### config.mk
export PLATFORM = asap7
export DESIGN_NAME = card_dealer
export DESIGN_NICKNAME = d
export VERILOG_FILES = /design/src/rtl/card_dealer.sv
export SDC_FILE = /design/constraint.sdc
export NUM_CORES = 1
export LEC_CHECK = 0
export BUFFER_PORTS_ARGS = -buffer_cell BUFx2_ASAP7_75t_R
export CORE_ASPECT_RATIO = 1.25
export CORE_UTILIZATION = 50
export CORNER = BC
export DETAILED_ROUTE_END_ITERATION = 6
export GPL_TIMING_DRIVEN = 1
export HOLD_SLACK_MARGIN = 5.0
export PLACE_DENSITY = 0.74
export SLEW_MARGIN = 20
export SYNTH_ARGS = -nofsm -noshare
export SYNTH_HDL_FRONTEND = slang
export SYNTH_SLANG_ARGS = --single-unit
### constraint.sdc
# times in ps, capacitances in fF
create_clock -name clk -period 610 [get_ports clk]
set_input_delay 61 -clock clk [delete_from_list [all_inputs] [get_ports clk]]
set_output_delay 61 -clock clk [all_outputs]
set_load 2 [all_outputs]
### src/rtl/card_dealer.sv
// Deals pseudo-random, never-repeated cards from a 52-card deck.
// A Galois LFSR picks a start slot; PROBE walks forward to the next free slot.
module card_dealer #(
  parameter logic [15:0] SEED      = 16'h0033,
  parameter int          DECK_SIZE = 52
) (
  input  logic       clk,
  input  logic       rst,
  input  logic       shuffle,
  input  logic       deal_req,
  output logic [5:0] card_out,
  output logic       card_valid,
  output logic       deal_err,
  output logic       busy,
  output logic       deck_empty,
  output logic [5:0] cards_left
);

  localparam logic [15:0] SEED_L = (SEED == 16'h0000) ? 16'h0001 : SEED;
  localparam logic [5:0]  NCARDS = 6'(DECK_SIZE);
  localparam logic [5:0]  LAST   = 6'(DECK_SIZE - 1);

  typedef enum logic {IDLE, PROBE} state_t;

  state_t                 state, state_nxt;
  logic [DECK_SIZE-1:0]   used;
  logic [15:0]            lfsr, lfsr_nxt;
  logic [5:0]             idx, start, r;
  logic                   take, grant, empty_req;

  always_comb begin
    lfsr_nxt  = {1'b0, lfsr[15:1]} ^ (lfsr[0] ? 16'hB400 : 16'h0000);
    r         = lfsr[5:0];
    start     = (r >= NCARDS) ? r - NCARDS : r;
    state_nxt = state;
    take      = 1'b0;
    grant     = 1'b0;
    empty_req = 1'b0;
    case (state)
      IDLE: begin
        if (deal_req) begin
          if (cards_left != 6'd0) begin
            take      = 1'b1;
            state_nxt = PROBE;
          end else begin
            empty_req = 1'b1;
          end
        end
      end
      PROBE: begin
        if (!used[idx]) begin
          grant     = 1'b1;
          state_nxt = IDLE;
        end
      end
      default: state_nxt = IDLE;
    endcase
    // shuffle aborts anything in flight and drops a same-cycle request
    if (shuffle) begin
      state_nxt = IDLE;
      take      = 1'b0;
      grant     = 1'b0;
      empty_req = 1'b0;
    end
  end

  always_ff @(posedge clk) begin
    if (rst) state <= IDLE;
    else     state <= state_nxt;
  end

  always_ff @(posedge clk) begin
    if (rst) begin
      used       <= '0;
      cards_left <= NCARDS;
      lfsr       <= SEED_L;
      idx        <= 6'd0;
      card_out   <= 6'd0;
      card_valid <= 1'b0;
      deal_err   <= 1'b0;
    end else begin
      lfsr       <= lfsr_nxt;
      card_valid <= grant;
      deal_err   <= empty_req;
      if (shuffle) begin
        used       <= '0;
        cards_left <= NCARDS;
      end else begin
        if (take)
          idx <= start;
        else if (state == PROBE && used[idx])
          idx <= (idx == LAST) ? 6'd0 : idx + 6'd1;
        if (grant) begin
          used[idx]  <= 1'b1;
          card_out   <= idx;
          cards_left <= cards_left - 6'd1;
        end
      end
    end
  end

  assign busy       = (state == PROBE);
  assign deck_empty = (cards_left == 6'd0);

endmodule

==> results of run 1 <==
logic make-up (layout without fill, tap and decap cells):
group	count (synthesis)	after routing	synth area share
xor+xnor	9	9	0.0230
simple gates	175	175	0.250
buf+inv	87	91	0.0923
flops	89	89	0.413
compound gates	117	117	0.222
layout make-up:
type,count,area (sq um)
clock inverters,1,0.102
flip-flops and latches,89,26.0
well taps,92,2.68
clock buffers,15,2.17
inverters,53,2.39
multi-input cells,301,31.1
fillers,654,57.5
repair buffers,22,2.11
worst paths after layout:
check | from | endpoint | slack, ps | depth (start not counted)
hold reg to reg | lfsr[7]$_SDFF_PP0_ | lfsr[6]$_SDFF_PP0_ | 31 | 1
setup / recovery | idx[0]$_SDFFE_PP0P_ | used[40]$_SDFFE_PP0P_ | 149 | 8
hold / removal | deal_req | deal_err$_SDFF_PP0_ | 22 | 2
setup reg to reg | idx[0]$_SDFFE_PP0P_ | used[40]$_SDFFE_PP0P_ | 149 | 8
per-layer routing:
metal / track usage / vias up / share of wire
M1: - / 1630 / -
M2: 0.169 / 2263 / 0.38
M3: 0.170 / 186 / 0.54
M4: 0.0157 / 30 / 0.059
M5: 0.0253 / 0 / 0.023
M6: 0 / 0 / 0
M7: 0 / - / 0
layout by cell type, fill, tap and decap left out, types with 2 or more instances in the layout:
master and instances:
XNOR2x2_ASAP7_75t_R 6, AND4x1_ASAP7_75t_R 4, BUFx12_ASAP7_75t_R 2, XOR2x2_ASAP7_75t_R 3
AOI21x1_ASAP7_75t_R 53, OA31x2_ASAP7_75t_R 2, BUFx16f_ASAP7_75t_R 2, OR3x1_ASAP7_75t_R 72
OA211x2_ASAP7_75t_R 24, AO21x1_ASAP7_75t_R 12, AO31x2_ASAP7_75t_R 2, INVx1_ASAP7_75t_R 49
AO221x1_ASAP7_75t_R 3, BUFx4_ASAP7_75t_R 9, AOI211x1_ASAP7_75t_R 2, NAND2x1_ASAP7_75t_R 25
OA21x2_ASAP7_75t_R 6, AND2x2_ASAP7_75t_R 10, AND3x1_ASAP7_75t_R 17, INVx2_ASAP7_75t_R 3
BUFx2_ASAP7_75t_R 19, NOR2x1_ASAP7_75t_R 27, OR4x1_ASAP7_75t_R 13, OR2x2_ASAP7_75t_R 5
BUFx4f_ASAP7_75t_R 3, DFFHQNx1_ASAP7_75t_R 89, AO32x1_ASAP7_75t_R 2, OAI21x1_ASAP7_75t_R 8
metrics by stage:
stage	util	std cells	hold WS, ps
3_5_place_dp	0.513	555	30.8
4_1_cts	0.531	571	21.3
2_1_floorplan	-	477	29.9
5_1_grt	0.536	573	19.2
3_3_place_gp	0.513	555	30.9
6_report	0.536	573	21.8
power groups by stage:
stage	clock, mW	sequential [mW]	combinational [mW]
floorplan	0	0.236	0.0597
global placement	0	0.239	0.0557
detailed placement	0	0.240	0.0558
CTS	0.169	0.231	0.0561
global route	0.175	0.231	0.0605
finish	0.168	0.231	0.0582
flip-flops by register name, indices dropped and copies added, names as in the netlist:
register / count
cards_left: 6
deal_err: 1
card_valid: 1
card_out: 6
busy: 1
lfsr: 16
idx: 6
used: 52
critical path: cells and delay by family (launching register included):
family / cells / cell delay [ps]
and+or+nand+nor: 3 / 138
AOI/OAI and AO/OA: 4 / 129
DFF: 1 / 87
buffers and inverters: 1 / 65
==> report_table.html, run 1 <==
<table>
<tr><th>Metric</th><th>Value</th></tr>
<tr><th colspan="2">Setup path</th></tr>
<tr><td>Worst Setup Path Type</td><td>reg2reg</td></tr>
<tr><td>Crit path max fanout</td><td>63</td></tr>
<tr><td>Startpoint kind of the worst setup timing path</td><td>flip-flop</td></tr>
<tr><td>Ordered cell list for the critical path</td><td>INVx1, OA211x2, OR4x1, AO32x1, AOI211x1, NAND2x2, OR3x1, AOI21x1</td></tr>
<tr><td>Slowest cell on the critical path</td><td>DFFHQNx1_ASAP7_75t_R</td></tr>
<tr><td>Signal arrival time at the worst endpoint</td><td>between 400 and 500 ps</td></tr>
<tr><td>Worst stage delay on the critical path</td><td>a little under 90 ps</td></tr>
<tr><td>Crit end category</td><td>flip-flop</td></tr>
<tr><td>Crit path required time</td><td>approximately 650 ps</td></tr>
<tr><th colspan="2">Timing</th></tr>
<tr><td>Total negative setup slack</td><td>0 ps</td></tr>
<tr><td>Count of pins over their slew limit</td><td>0</td></tr>
<tr><td>RSZ-0062 raised after global routing</td><td>no</td></tr>
<tr><td>Crit path setup slack, layout</td><td>around 150 ps</td></tr>
<tr><td>Worst Skew</td><td>roughly 3.5 ps</td></tr>
<tr><td>Hold Fails Final Rpt</td><td>0</td></tr>
<tr><td>Number of setup violations in the final report</td><td>0</td></tr>
<tr><td>Slew HR</td><td>0.398</td></tr>
<tr><td>Shortest period the worst path allows</td><td>roughly 460 ps</td></tr>
<tr><td>Actual transition at the worst max-transition pin</td><td>193 ps</td></tr>
<tr><td>Period utilization</td><td>0.756</td></tr>
<tr><td>Fmax</td><td>between 2000 and 2500 MHz</td></tr>
<tr><th colspan="2">Final layout</th></tr>
<tr><td>Share of layout cells above drive strength 1</td><td>0.210</td></tr>
<tr><td>Design area</td><td>66.5 sq um</td></tr>
<tr><td>Final nets</td><td>480</td></tr>
<tr><td>Ant. Diodes</td><td>0</td></tr>
<tr><td>Synthesis-to-layout area growth</td><td>5.82%</td></tr>
<tr><th colspan="2">Place</th></tr>
<tr><td>Worst setup slack before clock tree synthesis</td><td>between 150 and 200 ps</td></tr>
<tr><td>Final weighted congestion of routability-driven global placement</td><td>roughly 0.55</td></tr>
<tr><td>Count of input and output buffers</td><td>19</td></tr>
<tr><td>Placement Cell Area</td><td>around 64 sq um</td></tr>
<tr><td>Post-detail-place hpwl</td><td>760 um</td></tr>
<tr><th colspan="2">Synthesis</th></tr>
<tr><td>Cell types with the largest area share after synthesis</td><td>DFFHQNx1_ASAP7_75t_R (41%), OR3x1_ASAP7_75t_R (10%), AOI21x1_ASAP7_75t_R (9.8%), OA211x2_ASAP7_75t_R (4.5%), NOR2x1_ASAP7_75t_R (3.8%)</td></tr>
<tr><td>Average size of a mapped cell</td><td>0.132 sq um</td></tr>
<tr><td>Share of Yosys cell area claimed by the top area cell type</td><td>0.413</td></tr>
<tr><td>Dominant cell by count in the synthesized netlist</td><td>DFFHQNx1_ASAP7_75t_R</td></tr>
<tr><td>Cell type with the largest total area after synthesis</td><td>DFFHQNx1_ASAP7_75t_R</td></tr>
<tr><td>Post-Synthesis Net Count</td><td>about 480</td></tr>
<tr><td>Main synth FF type</td><td>DFFHQNx1_ASAP7_75t_R</td></tr>
<tr><td>Synth Register Bits</td><td>89</td></tr>
<tr><td>Cell variety after synth</td><td>34</td></tr>
<tr><td>Commonest cells in the netlist</td><td>DFFHQNx1_ASAP7_75t_R (89), OR3x1_ASAP7_75t_R (72), AOI21x1_ASAP7_75t_R (53)</td></tr>
<tr><td>Combined area of all synthesized cells</td><td>between 60 and 70 sq um</td></tr>
<tr><td>FFs w/ async S/R, synth</td><td>0</td></tr>
<tr><td>YS warnings</td><td>1</td></tr>
<tr><td>Sequential share of the synthesized area</td><td>0.413</td></tr>
<tr><td>Synthesized netlist cell count</td><td>around 480</td></tr>
<tr><th colspan="2">Routing</th></tr>
<tr><td>Total wire length after detailed routing</td><td>around 1100 um</td></tr>
<tr><td>Avg Vias per Cell</td><td>a little over 7</td></tr>
<tr><td>ANT nets after route</td><td>0</td></tr>
<tr><td>Detailed-routing wirelength on M2</td><td>417 um</td></tr>
<tr><td>Routed M3 length</td><td>601 um</td></tr>
<tr><td>Drt initial violations</td><td>around 150</td></tr>
<tr><td>Routed len/inst</td><td>between 1.5 and 2 um</td></tr>
<tr><td>M4 layer wire length in the routed design</td><td>about 66 um</td></tr>
<tr><td>Number of iterations in the first detailed-routing pass</td><td>4</td></tr>
<tr><td>Post-route DRC violation count</td><td>0</td></tr>
<tr><td>Number of vias after detailed routing</td><td>between 4000 and 5000</td></tr>
<tr><th colspan="2">Floorplan</th></tr>
<tr><td>Effective utilization at floorplan</td><td>0.507</td></tr>
<tr><td>Height of the chip</td><td>between 10 and 15 um</td></tr>
<tr><td>Die Footprint</td><td>approximately 170 sq um</td></tr>
<tr><td>IO Count</td><td>20</td></tr>
<tr><td>Chip width</td><td>approximately 12 um</td></tr>
<tr><td>Core Rows</td><td>between 40 and 50</td></tr>
<tr><td>Standard cell core area</td><td>roughly 120 sq um</td></tr>
<tr><th colspan="2">Outcome</th></tr>
<tr><td>Result of the run</td><td>completed</td></tr>
<tr><th colspan="2">Pwr</th></tr>
<tr><td>Cell Int Power</td><td>0.339 mW</td></tr>
<tr><td>Switching part of the total power</td><td>0.259</td></tr>
<tr><td>Cell leakage power</td><td>roughly 40 nW</td></tr>
<tr><td>Clock power share</td><td>0.368</td></tr>
<tr><td>Switching power</td><td>0.118 mW</td></tr>
<tr><td>Share of power burned in combinational logic</td><td>0.127</td></tr>
<tr><td>Peak VDD IR</td><td>between 1.5 and 2 mV</td></tr>
<tr><td>Power density of the placed cells</td><td>about 6900 nW/um^2</td></tr>
<tr><td>PnR Total Power</td><td>about 0.46 mW</td></tr>
<tr><td>Sequential share of power</td><td>0.505</td></tr>
<tr><th colspan="2">GRT</th></tr>
<tr><td>Number of global-route vias before repair</td><td>~3800</td></tr>
<tr><td>Pin count of the biggest net entering global routing</td><td>64</td></tr>
<tr><td>Wire length of the first global-routing pass</td><td>about 1800 um</td></tr>
<tr><td>Total track usage</td><td>0.0787</td></tr>
<tr><td>Residual overflow from global routing</td><td>0</td></tr>
<tr><th colspan="2">Hold path</th></tr>
<tr><td>Path type of the worst min-delay path</td><td>in2reg</td></tr>
<tr><th colspan="2">Clock tree</th></tr>
<tr><td>Latest clock arrival within the worst-skew pair</td><td>between 40 and 50 ps</td></tr>
<tr><td>Post-CTS Setup Bufs</td><td>0</td></tr>
<tr><td>Number of sinks driven by the clock tree</td><td>slightly below 90</td></tr>
<tr><td>Maximum buffer depth of the clock tree</td><td>2</td></tr>
<tr><td>Total CTS buffers</td><td>9</td></tr>
<tr><td>Maximum level of the CTS H-tree</td><td>3</td></tr>
<tr><td>Number of hold buffers added after CTS</td><td>0</td></tr>
<tr><td>Clock Root Buffer</td><td>BUFx4_ASAP7_75t_R</td></tr>
<tr><td>Clock-pin slew on the worst setup and hold paths</td><td>between 20 and 25 ps</td></tr>
<tr><td>CTS tree</td><td>built</td></tr>
<tr><td>Quantity of gates resized following cts</td><td>0</td></tr>
<tr><th colspan="2">Flow run</th></tr>
<tr><td>Max-capacitance violation count</td><td>0</td></tr>
</table>
No activity file was read; power rests on OpenSTA's default activity.
==> inputs of run 2 (changes only) <==
==> constraint.sdc (replaced) <==
# times in ps, capacitances in fF
create_clock -name clk -period 450 [get_ports clk]
set_input_delay 45 -clock clk [delete_from_list [all_inputs] [get_ports clk]]
set_output_delay 45 -clock clk [all_outputs]
set_load 2 [all_outputs]
==> run 2 against run 1 <==
Effect of this change: wire length up 0.99%; global-route usage up 0.13 points; total power up 32%; largest power group unchanged; largest cell class unchanged; worst setup slack worse by 93 ps; critical path type unchanged; utilization down 0.22 points; die area unchanged.
==> report_table.html, run 2 (synthesis gave the netlist of run 1 again) <==
<table>
<tr><th>Metric</th><th>Value</th></tr>
<tr><th colspan="2">Setup path</th></tr>
<tr><td>Flop-to-flop setup slack</td><td>between 50 and 60 ps</td></tr>
<tr><td>Crit path required time</td><td>approximately 490 ps</td></tr>
<tr><td>Ordered cell list for the critical path</td><td>BUFx3, NAND2x1, OA211x2, OR4x1, AO32x1, AOI211x1, NAND2x2, BUFx3, OR3x1, AOI21x1</td></tr>
<tr><td>R2R cell count</td><td>10</td></tr>
<tr><td>Crit path max fanout</td><td>52</td></tr>
<tr><td>Worst R2R Start</td><td>idx[1]$_SDFFE_PP0P_</td></tr>
<tr><td>Buffers &amp; Inverters on Critical Path</td><td>2</td></tr>
<tr><td>Worst Setup Path Type</td><td>reg2reg</td></tr>
<tr><td>Worst stage delay on the critical path</td><td>between 60 and 70 ps</td></tr>
<tr><td>Worst path top cell family by delay</td><td>compound AO/OA/AOI/OAI gates</td></tr>
<tr><td>Critical path's most frequent cell</td><td>BUFx3_ASAP7_75t_R</td></tr>
<tr><td>Worst r2r dst</td><td>used[30]$_SDFFE_PP0P_</td></tr>
<tr><td>Slowest cell on the critical path</td><td>DFFHQNx1_ASAP7_75t_R</td></tr>
<tr><td>Crit end category</td><td>flip-flop</td></tr>
<tr><td>Signal arrival time at the worst endpoint</td><td>between 400 and 500 ps</td></tr>
<tr><td>Startpoint kind of the worst setup timing path</td><td>flip-flop</td></tr>
<tr><th colspan="2">Routing</th></tr>
<tr><td>Post-route DRC violation count</td><td>0</td></tr>
<tr><td>Drt initial violations</td><td>approximately 180</td></tr>
<tr><td>ANT nets after route</td><td>0</td></tr>
<tr><td>Number of iterations in the first detailed-routing pass</td><td>3</td></tr>
<tr><td>Avg Vias per Cell</td><td>~7.1</td></tr>
<tr><td>Routed len/inst</td><td>1.94 um</td></tr>
<tr><td>Total wire length after detailed routing</td><td>1120 um</td></tr>
<tr><td>Number of vias after detailed routing</td><td>between 4000 and 5000</td></tr>
<tr><th colspan="2">Place</th></tr>
<tr><td>Cell count after placement</td><td>between 500 and 600</td></tr>
<tr><td>Final weighted congestion of routability-driven global placement</td><td>between 0.5 and 0.6</td></tr>
<tr><td>Placement Cell Area</td><td>64.1 sq um</td></tr>
<tr><td>Count of input and output buffers</td><td>19</td></tr>
<tr><td>Post-detail-place hpwl</td><td>~770 um</td></tr>
<tr><td>Worst setup slack before clock tree synthesis</td><td>between 70 and 80 ps</td></tr>
<tr><th colspan="2">Floorplan</th></tr>
<tr><td>Height of the chip</td><td>14.5 um</td></tr>
<tr><td>Core Rows</td><td>46</td></tr>
<tr><td>Effective utilization at floorplan</td><td>0.507</td></tr>
<tr><td>Standard cell core area</td><td>124 sq um</td></tr>
<tr><td>Die Footprint</td><td>175 sq um</td></tr>
<tr><td>Chip width</td><td>between 10 and 15 um</td></tr>
<tr><td>IO Count</td><td>20</td></tr>
<tr><th colspan="2">Timing</th></tr>
<tr><td>Number of setup violations in the final report</td><td>0</td></tr>
<tr><td>Fin Hold WS</td><td>between 15 and 20 ps</td></tr>
<tr><td>Actual transition at the worst max-transition pin</td><td>between 150 and 200 ps</td></tr>
<tr><td>Worst Skew</td><td>3.68 ps</td></tr>
<tr><td>Shortest period the worst path allows</td><td>around 400 ps</td></tr>
<tr><td>Count of pins over their slew limit</td><td>0</td></tr>
<tr><td>Crit path setup slack, layout</td><td>approximately 56 ps</td></tr>
<tr><td>RSZ-0062 raised after global routing</td><td>no</td></tr>
<tr><td>Fmax</td><td>2540 MHz</td></tr>
<tr><td>Period utilization</td><td>0.875</td></tr>
<tr><td>Slew HR</td><td>0.409</td></tr>
<tr><td>Total negative setup slack</td><td>0 ps</td></tr>
<tr><td>Hold Fails Final Rpt</td><td>0</td></tr>
<tr><th colspan="2">Pwr</th></tr>
<tr><td>Sequential share of power</td><td>0.514</td></tr>
<tr><td>Share of power burned in combinational logic</td><td>0.133</td></tr>
<tr><td>Power density of the placed cells</td><td>just over 9000 nW/um^2</td></tr>
<tr><td>PnR Total Power</td><td>a little over 0.6 mW</td></tr>
<tr><td>Peak VDD IR</td><td>3.18 mV</td></tr>
<tr><td>Switching power</td><td>0.167 mW</td></tr>
<tr><td>Clock power share</td><td>0.353</td></tr>
<tr><td>Switching part of the total power</td><td>0.276</td></tr>
<tr><td>Cell leakage power</td><td>~40 nW</td></tr>
<tr><td>Cell Int Power</td><td>0.437 mW</td></tr>
<tr><th colspan="2">Hold path</th></tr>
<tr><td>Worst min-delay path endpoint</td><td>deal_err$_SDFF_PP0_</td></tr>
<tr><td>Number of stages on the worst hold path</td><td>3</td></tr>
<tr><td>Path type of the worst min-delay path</td><td>in2reg</td></tr>
<tr><td>Source of the worst hold timing path</td><td>deal_req</td></tr>
<tr><th colspan="2">GRT</th></tr>
<tr><td>GR Util M2</td><td>0.172</td></tr>
<tr><td>Number of global-route vias before repair</td><td>around 3800</td></tr>
<tr><td>Residual overflow from global routing</td><td>0</td></tr>
<tr><td>Wire length of the first global-routing pass</td><td>1820 um</td></tr>
<tr><td>Global-route track usage on M3</td><td>0.173</td></tr>
<tr><td>Layer carrying the most global-route usage</td><td>M3</td></tr>
<tr><td>Pin count of the biggest net entering global routing</td><td>55</td></tr>
<tr><td>M4 Usage GRT</td><td>0.0164</td></tr>
<tr><td>Total track usage</td><td>0.0800</td></tr>
<tr><th colspan="2">Outcome</th></tr>
<tr><td>Result of the run</td><td>completed</td></tr>
<tr><th colspan="2">Final layout</th></tr>
<tr><td>Commonest cells after routing, fill and taps aside</td><td>DFFHQNx1_ASAP7_75t_R (89), OR3x1_ASAP7_75t_R (72), AOI21x1_ASAP7_75t_R (53)</td></tr>
<tr><td>Reg with most FFs</td><td>used</td></tr>
<tr><td>Share of layout cells above drive strength 1</td><td>0.216</td></tr>
<tr><td>Finished Layout Cells</td><td>a little under 600</td></tr>
<tr><td>Fill cells</td><td>609</td></tr>
<tr><td>Synthesis-to-layout area growth</td><td>5.38%</td></tr>
<tr><td>Post-layout util</td><td>0.534</td></tr>
<tr><td>Design area</td><td>between 60 and 70 sq um</td></tr>
<tr><td>Leading registers by flop count</td><td>used (52), lfsr (16)</td></tr>
<tr><td>Ant. Diodes</td><td>0</td></tr>
<tr><td>Final nets</td><td>approximately 480</td></tr>
<tr><td>Most common cell after layout, fill and taps aside</td><td>DFFHQNx1_ASAP7_75t_R</td></tr>
<tr><td>Flip-flop count of the largest register after layout</td><td>52</td></tr>
<tr><th colspan="2">Clock tree</th></tr>
<tr><td>Maximum level of the CTS H-tree</td><td>3</td></tr>
<tr><td>Post-CTS Setup Bufs</td><td>0</td></tr>
<tr><td>Number of hold buffers added after CTS</td><td>0</td></tr>
<tr><td>CTS tree</td><td>built</td></tr>
<tr><td>Quantity of gates resized following cts</td><td>0</td></tr>
<tr><td>Latest clock arrival within the worst-skew pair</td><td>roughly 50 ps</td></tr>
<tr><td>Clock-pin slew on the worst setup and hold paths</td><td>a little over 20 ps</td></tr>
<tr><td>Maximum buffer depth of the clock tree</td><td>2</td></tr>
<tr><td>Clock Root Buffer</td><td>BUFx4_ASAP7_75t_R</td></tr>
<tr><td>Number of sinks driven by the clock tree</td><td>just under 90</td></tr>
<tr><td>Total CTS buffers</td><td>9</td></tr>
<tr><th colspan="2">Flow run</th></tr>
<tr><td>Max-capacitance violation count</td><td>0</td></tr>
</table>
run 2: worst max path at each step:
stage                                   start                          to  slack (ps)  depth (start not counted)
final                     idx[1]$_SDFFE_PP0P_       used[30]$_SDFFE_PP0P_          56                         10
after detailed placement  idx[1]$_SDFFE_PP0P_       used[45]$_SDFFE_PP0P_          72                         10
after global routing      idx[1]$_SDFFE_PP0P_       used[29]$_SDFFE_PP0P_          45                         10
after CTS                 idx[1]$_SDFFE_PP0P_       used[45]$_SDFFE_PP0P_          66                         10
after floorplan           idx[5]$_SDFFE_PP0P_  cards_left[1]$_SDFFE_PP0P_         157                         10
after global placement    idx[1]$_SDFFE_PP0P_       used[42]$_SDFFE_PP0P_          74                         10
run 2: cell type report:
| type | count | area [sq um] | share of cell area |
|---|---|---|---|
| clock buffers | 12 | 1.71 | 0.0257 |
| multi-input cells | 301 | 31.1 | 0.470 |
| repair buffers | 26 | 2.04 | 0.0308 |
| inverters | 53 | 2.39 | 0.0361 |
| well taps | 92 | 2.68 | 0.0405 |
| flip-flops and latches | 89 | 26.0 | 0.392 |
| clock inverters | 4 | 0.365 | 0.00550 |
run 2: metal layers:
| layer | routed length [um] | vias to the layer above |
|---|---|---|
| M5 | 22 | 0 |
| M1 | - | 1638 |
| M6 | 0 | 0 |
| M4 | 75 | 23 |
| M3 | 602 | 181 |
| M2 | 421 | 2254 |
| M7 | 0 | - |
run 2: tightest hold or removal path: stages:
cell	delay, ps
BUFx2_ASAP7_75t_R	10
BUFx2_ASAP7_75t_R	13
AND4x1_ASAP7_75t_R	11
run 2: power by group through the flow:
stage	clock (mW)	sequential, mW	combinational [mW]
final	0.213	0.310	0.0803
after detailed placement	0	0.322	0.0795
after floorplan	0	0.319	0.0809
after CTS	0.215	0.310	0.0799
after global routing	0.222	0.311	0.0838
after global placement	0	0.322	0.0792
==> inputs of run 3 (changes only) <==
--- a/config.mk
+++ b/config.mk
@@ -5,8 +5,9 @@
 export SDC_FILE = /design/constraint.sdc
 export NUM_CORES = 1
 export LEC_CHECK = 0
-export BUFFER_PORTS_ARGS = -buffer_cell BUFx2_ASAP7_75t_R
+export BUFFER_PORTS_ARGS = -buffer_cell BUFx4_ASAP7_75t_R
 export CORE_ASPECT_RATIO = 1.25
+export CORE_MARGIN = 1
 export CORE_UTILIZATION = 50
 export CORNER = BC
 export DETAILED_ROUTE_END_ITERATION = 6
==> run 3 against run 2 <==
Effect of this change: critical path depth did not move; critical endpoint is now used[40]$_SDFFE_PP0P_; register-to-register slack lost 7 ps; combinational power rose by 2%; non-clock buffer count down 2; clock power down 4%; sequential power hardly changed; critical path type unchanged; largest cell class unchanged.
==> report_table.html, run 3 (synthesis gave the netlist of run 1 again) <==
<table>
<tr><th>Metric</th><th>Value</th></tr>
<tr><th colspan="2">Outcome</th></tr>
<tr><td>Result of the run</td><td>completed</td></tr>
<tr><th colspan="2">Pwr</th></tr>
<tr><td>Share of power burned in combinational logic</td><td>0.137</td></tr>
<tr><td>Clock power share</td><td>0.343</td></tr>
<tr><td>Power density of the placed cells</td><td>~9000 nW/um^2</td></tr>
<tr><td>Peak VDD IR</td><td>about 2.8 mV</td></tr>
<tr><td>Cell Int Power</td><td>about 0.43 mW</td></tr>
<tr><td>Switching part of the total power</td><td>0.282</td></tr>
<tr><td>Sequential share of power</td><td>0.519</td></tr>
<tr><td>Cell leakage power</td><td>about 40 nW</td></tr>
<tr><td>Switching power</td><td>roughly 0.17 mW</td></tr>
<tr><th colspan="2">GRT</th></tr>
<tr><td>Pin count of the biggest net entering global routing</td><td>53</td></tr>
<tr><td>Number of global-route vias before repair</td><td>approximately 3700</td></tr>
<tr><td>Total track usage</td><td>0.0803</td></tr>
<tr><td>Residual overflow from global routing</td><td>0</td></tr>
<tr><td>Wire length of the first global-routing pass</td><td>1810 um</td></tr>
<tr><th colspan="2">Clock tree</th></tr>
<tr><td>Clock-pin slew on the worst setup and hold paths</td><td>between 20 and 25 ps</td></tr>
<tr><td>Quantity of gates resized following cts</td><td>0</td></tr>
<tr><td>Clock Root Buffer</td><td>BUFx4_ASAP7_75t_R</td></tr>
<tr><td>Post-CTS Setup Bufs</td><td>0</td></tr>
<tr><td>Number of hold buffers added after CTS</td><td>0</td></tr>
<tr><td>Number of sinks driven by the clock tree</td><td>between 80 and 90</td></tr>
<tr><td>CTS tree</td><td>built</td></tr>
<tr><td>Total CTS buffers</td><td>9</td></tr>
<tr><td>Maximum buffer depth of the clock tree</td><td>2</td></tr>
<tr><td>Latest clock arrival within the worst-skew pair</td><td>slightly below 50 ps</td></tr>
<tr><td>Maximum level of the CTS H-tree</td><td>3</td></tr>
<tr><th colspan="2">Floorplan</th></tr>
<tr><td>Standard cell core area</td><td>between 100 and 150 sq um</td></tr>
<tr><td>Height of the chip</td><td>around 15 um</td></tr>
<tr><td>Effective utilization at floorplan</td><td>0.507</td></tr>
<tr><td>Die Footprint</td><td>roughly 170 sq um</td></tr>
<tr><td>IO Count</td><td>20</td></tr>
<tr><td>Chip width</td><td>~12 um</td></tr>
<tr><td>Core Rows</td><td>46</td></tr>
<tr><th colspan="2">Timing</th></tr>
<tr><td>Total negative setup slack</td><td>0 ps</td></tr>
<tr><td>Fin Hold WS</td><td>approximately 11 ps</td></tr>
<tr><td>Hold Fails Final Rpt</td><td>0</td></tr>
<tr><td>Period utilization</td><td>0.890</td></tr>
<tr><td>Crit path setup slack, layout</td><td>~50 ps</td></tr>
<tr><td>Fmax</td><td>2500 MHz</td></tr>
<tr><td>Count of pins over their slew limit</td><td>0</td></tr>
<tr><td>Slew HR</td><td>0.611</td></tr>
<tr><td>Shortest period the worst path allows</td><td>roughly 400 ps</td></tr>
<tr><td>Number of setup violations in the final report</td><td>0</td></tr>
<tr><td>Worst Skew</td><td>roughly 3.4 ps</td></tr>
<tr><td>Actual transition at the worst max-transition pin</td><td>124 ps</td></tr>
<tr><td>RSZ-0062 raised after global routing</td><td>no</td></tr>
<tr><th colspan="2">Place</th></tr>
<tr><td>Final weighted congestion of routability-driven global placement</td><td>0.567</td></tr>
<tr><td>Worst setup slack before clock tree synthesis</td><td>69.3 ps</td></tr>
<tr><td>Count of input and output buffers</td><td>19</td></tr>
<tr><td>Post-detail-place hpwl</td><td>~780 um</td></tr>
<tr><td>Cell count after placement</td><td>approximately 560</td></tr>
<tr><th colspan="2">Routing</th></tr>
<tr><td>M4 layer wire length in the routed design</td><td>~74 um</td></tr>
<tr><td>Drt initial violations</td><td>185</td></tr>
<tr><td>ANT nets after route</td><td>0</td></tr>
<tr><td>Routed len/inst</td><td>slightly below 2 um</td></tr>
<tr><td>Routed M3 length</td><td>623 um</td></tr>
<tr><td>Detailed-routing wirelength on M2</td><td>413 um</td></tr>
<tr><td>Total wire length after detailed routing</td><td>between 1000 and 1500 um</td></tr>
<tr><td>Post-route DRC violation count</td><td>0</td></tr>
<tr><td>Number of iterations in the first detailed-routing pass</td><td>4</td></tr>
<tr><td>Number of vias after detailed routing</td><td>between 4000 and 5000</td></tr>
<tr><td>Avg Vias per Cell</td><td>about 7.2</td></tr>
<tr><th colspan="2">Final layout</th></tr>
<tr><td>Leading registers by flop count</td><td>used (52), lfsr (16)</td></tr>
<tr><td>Final nets</td><td>482</td></tr>
<tr><td>Commonest cells after routing, fill and taps aside</td><td>DFFHQNx1_ASAP7_75t_R (89), OR3x1_ASAP7_75t_R (72), AOI21x1_ASAP7_75t_R (53)</td></tr>
<tr><td>Finished Layout Cells</td><td>approximately 580</td></tr>
<tr><td>Ant. Diodes</td><td>0</td></tr>
<tr><td>Reg with most FFs</td><td>used</td></tr>
<tr><td>Post-layout util</td><td>0.536</td></tr>
<tr><td>Fill cells</td><td>around 660</td></tr>
<tr><td>Flip-flop count of the largest register after layout</td><td>between 50 and 60</td></tr>
<tr><td>Share of layout cells above drive strength 1</td><td>0.213</td></tr>
<tr><td>Synthesis-to-layout area growth</td><td>5.75%</td></tr>
<tr><td>Most common cell after layout, fill and taps aside</td><td>DFFHQNx1_ASAP7_75t_R</td></tr>
<tr><th colspan="2">Setup path</th></tr>
<tr><td>Crit path max fanout</td><td>52</td></tr>
<tr><td>Startpoint kind of the worst setup timing path</td><td>flip-flop</td></tr>
<tr><td>Signal arrival time at the worst endpoint</td><td>roughly 440 ps</td></tr>
<tr><td>Crit path required time</td><td>487 ps</td></tr>
<tr><td>Worst Setup Path Type</td><td>reg2reg</td></tr>
<tr><td>Crit end category</td><td>flip-flop</td></tr>
<tr><td>R2R cell count</td><td>10</td></tr>
<tr><th colspan="2">Hold path</th></tr>
<tr><td>Path type of the worst min-delay path</td><td>in2reg</td></tr>
<tr><td>Number of stages on the worst hold path</td><td>2</td></tr>
<tr><th colspan="2">Flow run</th></tr>
<tr><td>Max-capacitance violation count</td><td>0</td></tr>
</table>
[run 3: cell types whose count changed in the layout (fill, tap and decap cells not counted), sizes merged]
cell  previous run  this run
BUF             38        36
[run 3: worst max-delay path, stage by stage, from the launching register on]
cell                  delay, ps
DFFHQNx1_ASAP7_75t_R         64
BUFx3_ASAP7_75t_R            35
NAND2x1_ASAP7_75t_R           9
OA211x2_ASAP7_75t_R          27
OR4x1_ASAP7_75t_R            27
OA211x2_ASAP7_75t_R          31
AOI221x1_ASAP7_75t_R         43
NAND2x2_ASAP7_75t_R          24
BUFx3_ASAP7_75t_R            40
OR3x1_ASAP7_75t_R            38
AOI21x1_ASAP7_75t_R          10
[run 3: area by class of cell]
class	instances	area, sq um	area share
sequential	89	26.0	0.390
inverter	53	2.39	0.0360
multi-input combinational	301	31.1	0.468
timing repair buffer	24	2.38	0.0357
tap	92	2.68	0.0404
clock inverter	4	0.379	0.00570
clock buffer	12	1.59	0.0239
[run 3: metal layers]
layer  GRT usage  vias up  share of wire
M2         0.171     2276           0.36
M6             0        0              0
M7             0        -              0
M1             -     1634              -
M5        0.0293        0          0.023
M4        0.0137       25          0.065
M3         0.174      196           0.55
[run 3: stage by stage]
step | power [mW] | cell area (sq um)
6_report | 0.597 | 66.5
5_1_grt | 0.609 | 66.5
2_1_floorplan | 0.400 | 62.9
3_3_place_gp | 0.403 | 64.5
3_5_place_dp | 0.403 | 64.5
4_1_cts | 0.598 | 66.5
[run 3: final timing paths]
| kind | startpoint | end | slack [ps] |
|---|---|---|---|
| setup / recovery | idx[1]$_SDFFE_PP0P_ | used[40]$_SDFFE_PP0P_ | 50 |
| hold / removal | deal_req | deal_err$_SDFF_PP0_ | 11 |
| setup reg to reg | idx[1]$_SDFFE_PP0P_ | used[40]$_SDFFE_PP0P_ | 50 |
| hold reg to reg | lfsr[7]$_SDFF_PP0_ | lfsr[6]$_SDFF_PP0_ | 31 |
[run 3: power by group through the flow]
stage	clock [mW]	sequential (mW)	combinational (mW)
detailed placement	0	0.322	0.0811
global placement	0	0.322	0.0808
floorplan	0	0.319	0.0809
finish	0.205	0.310	0.0820
global route	0.214	0.310	0.0849
CTS	0.206	0.310	0.0816
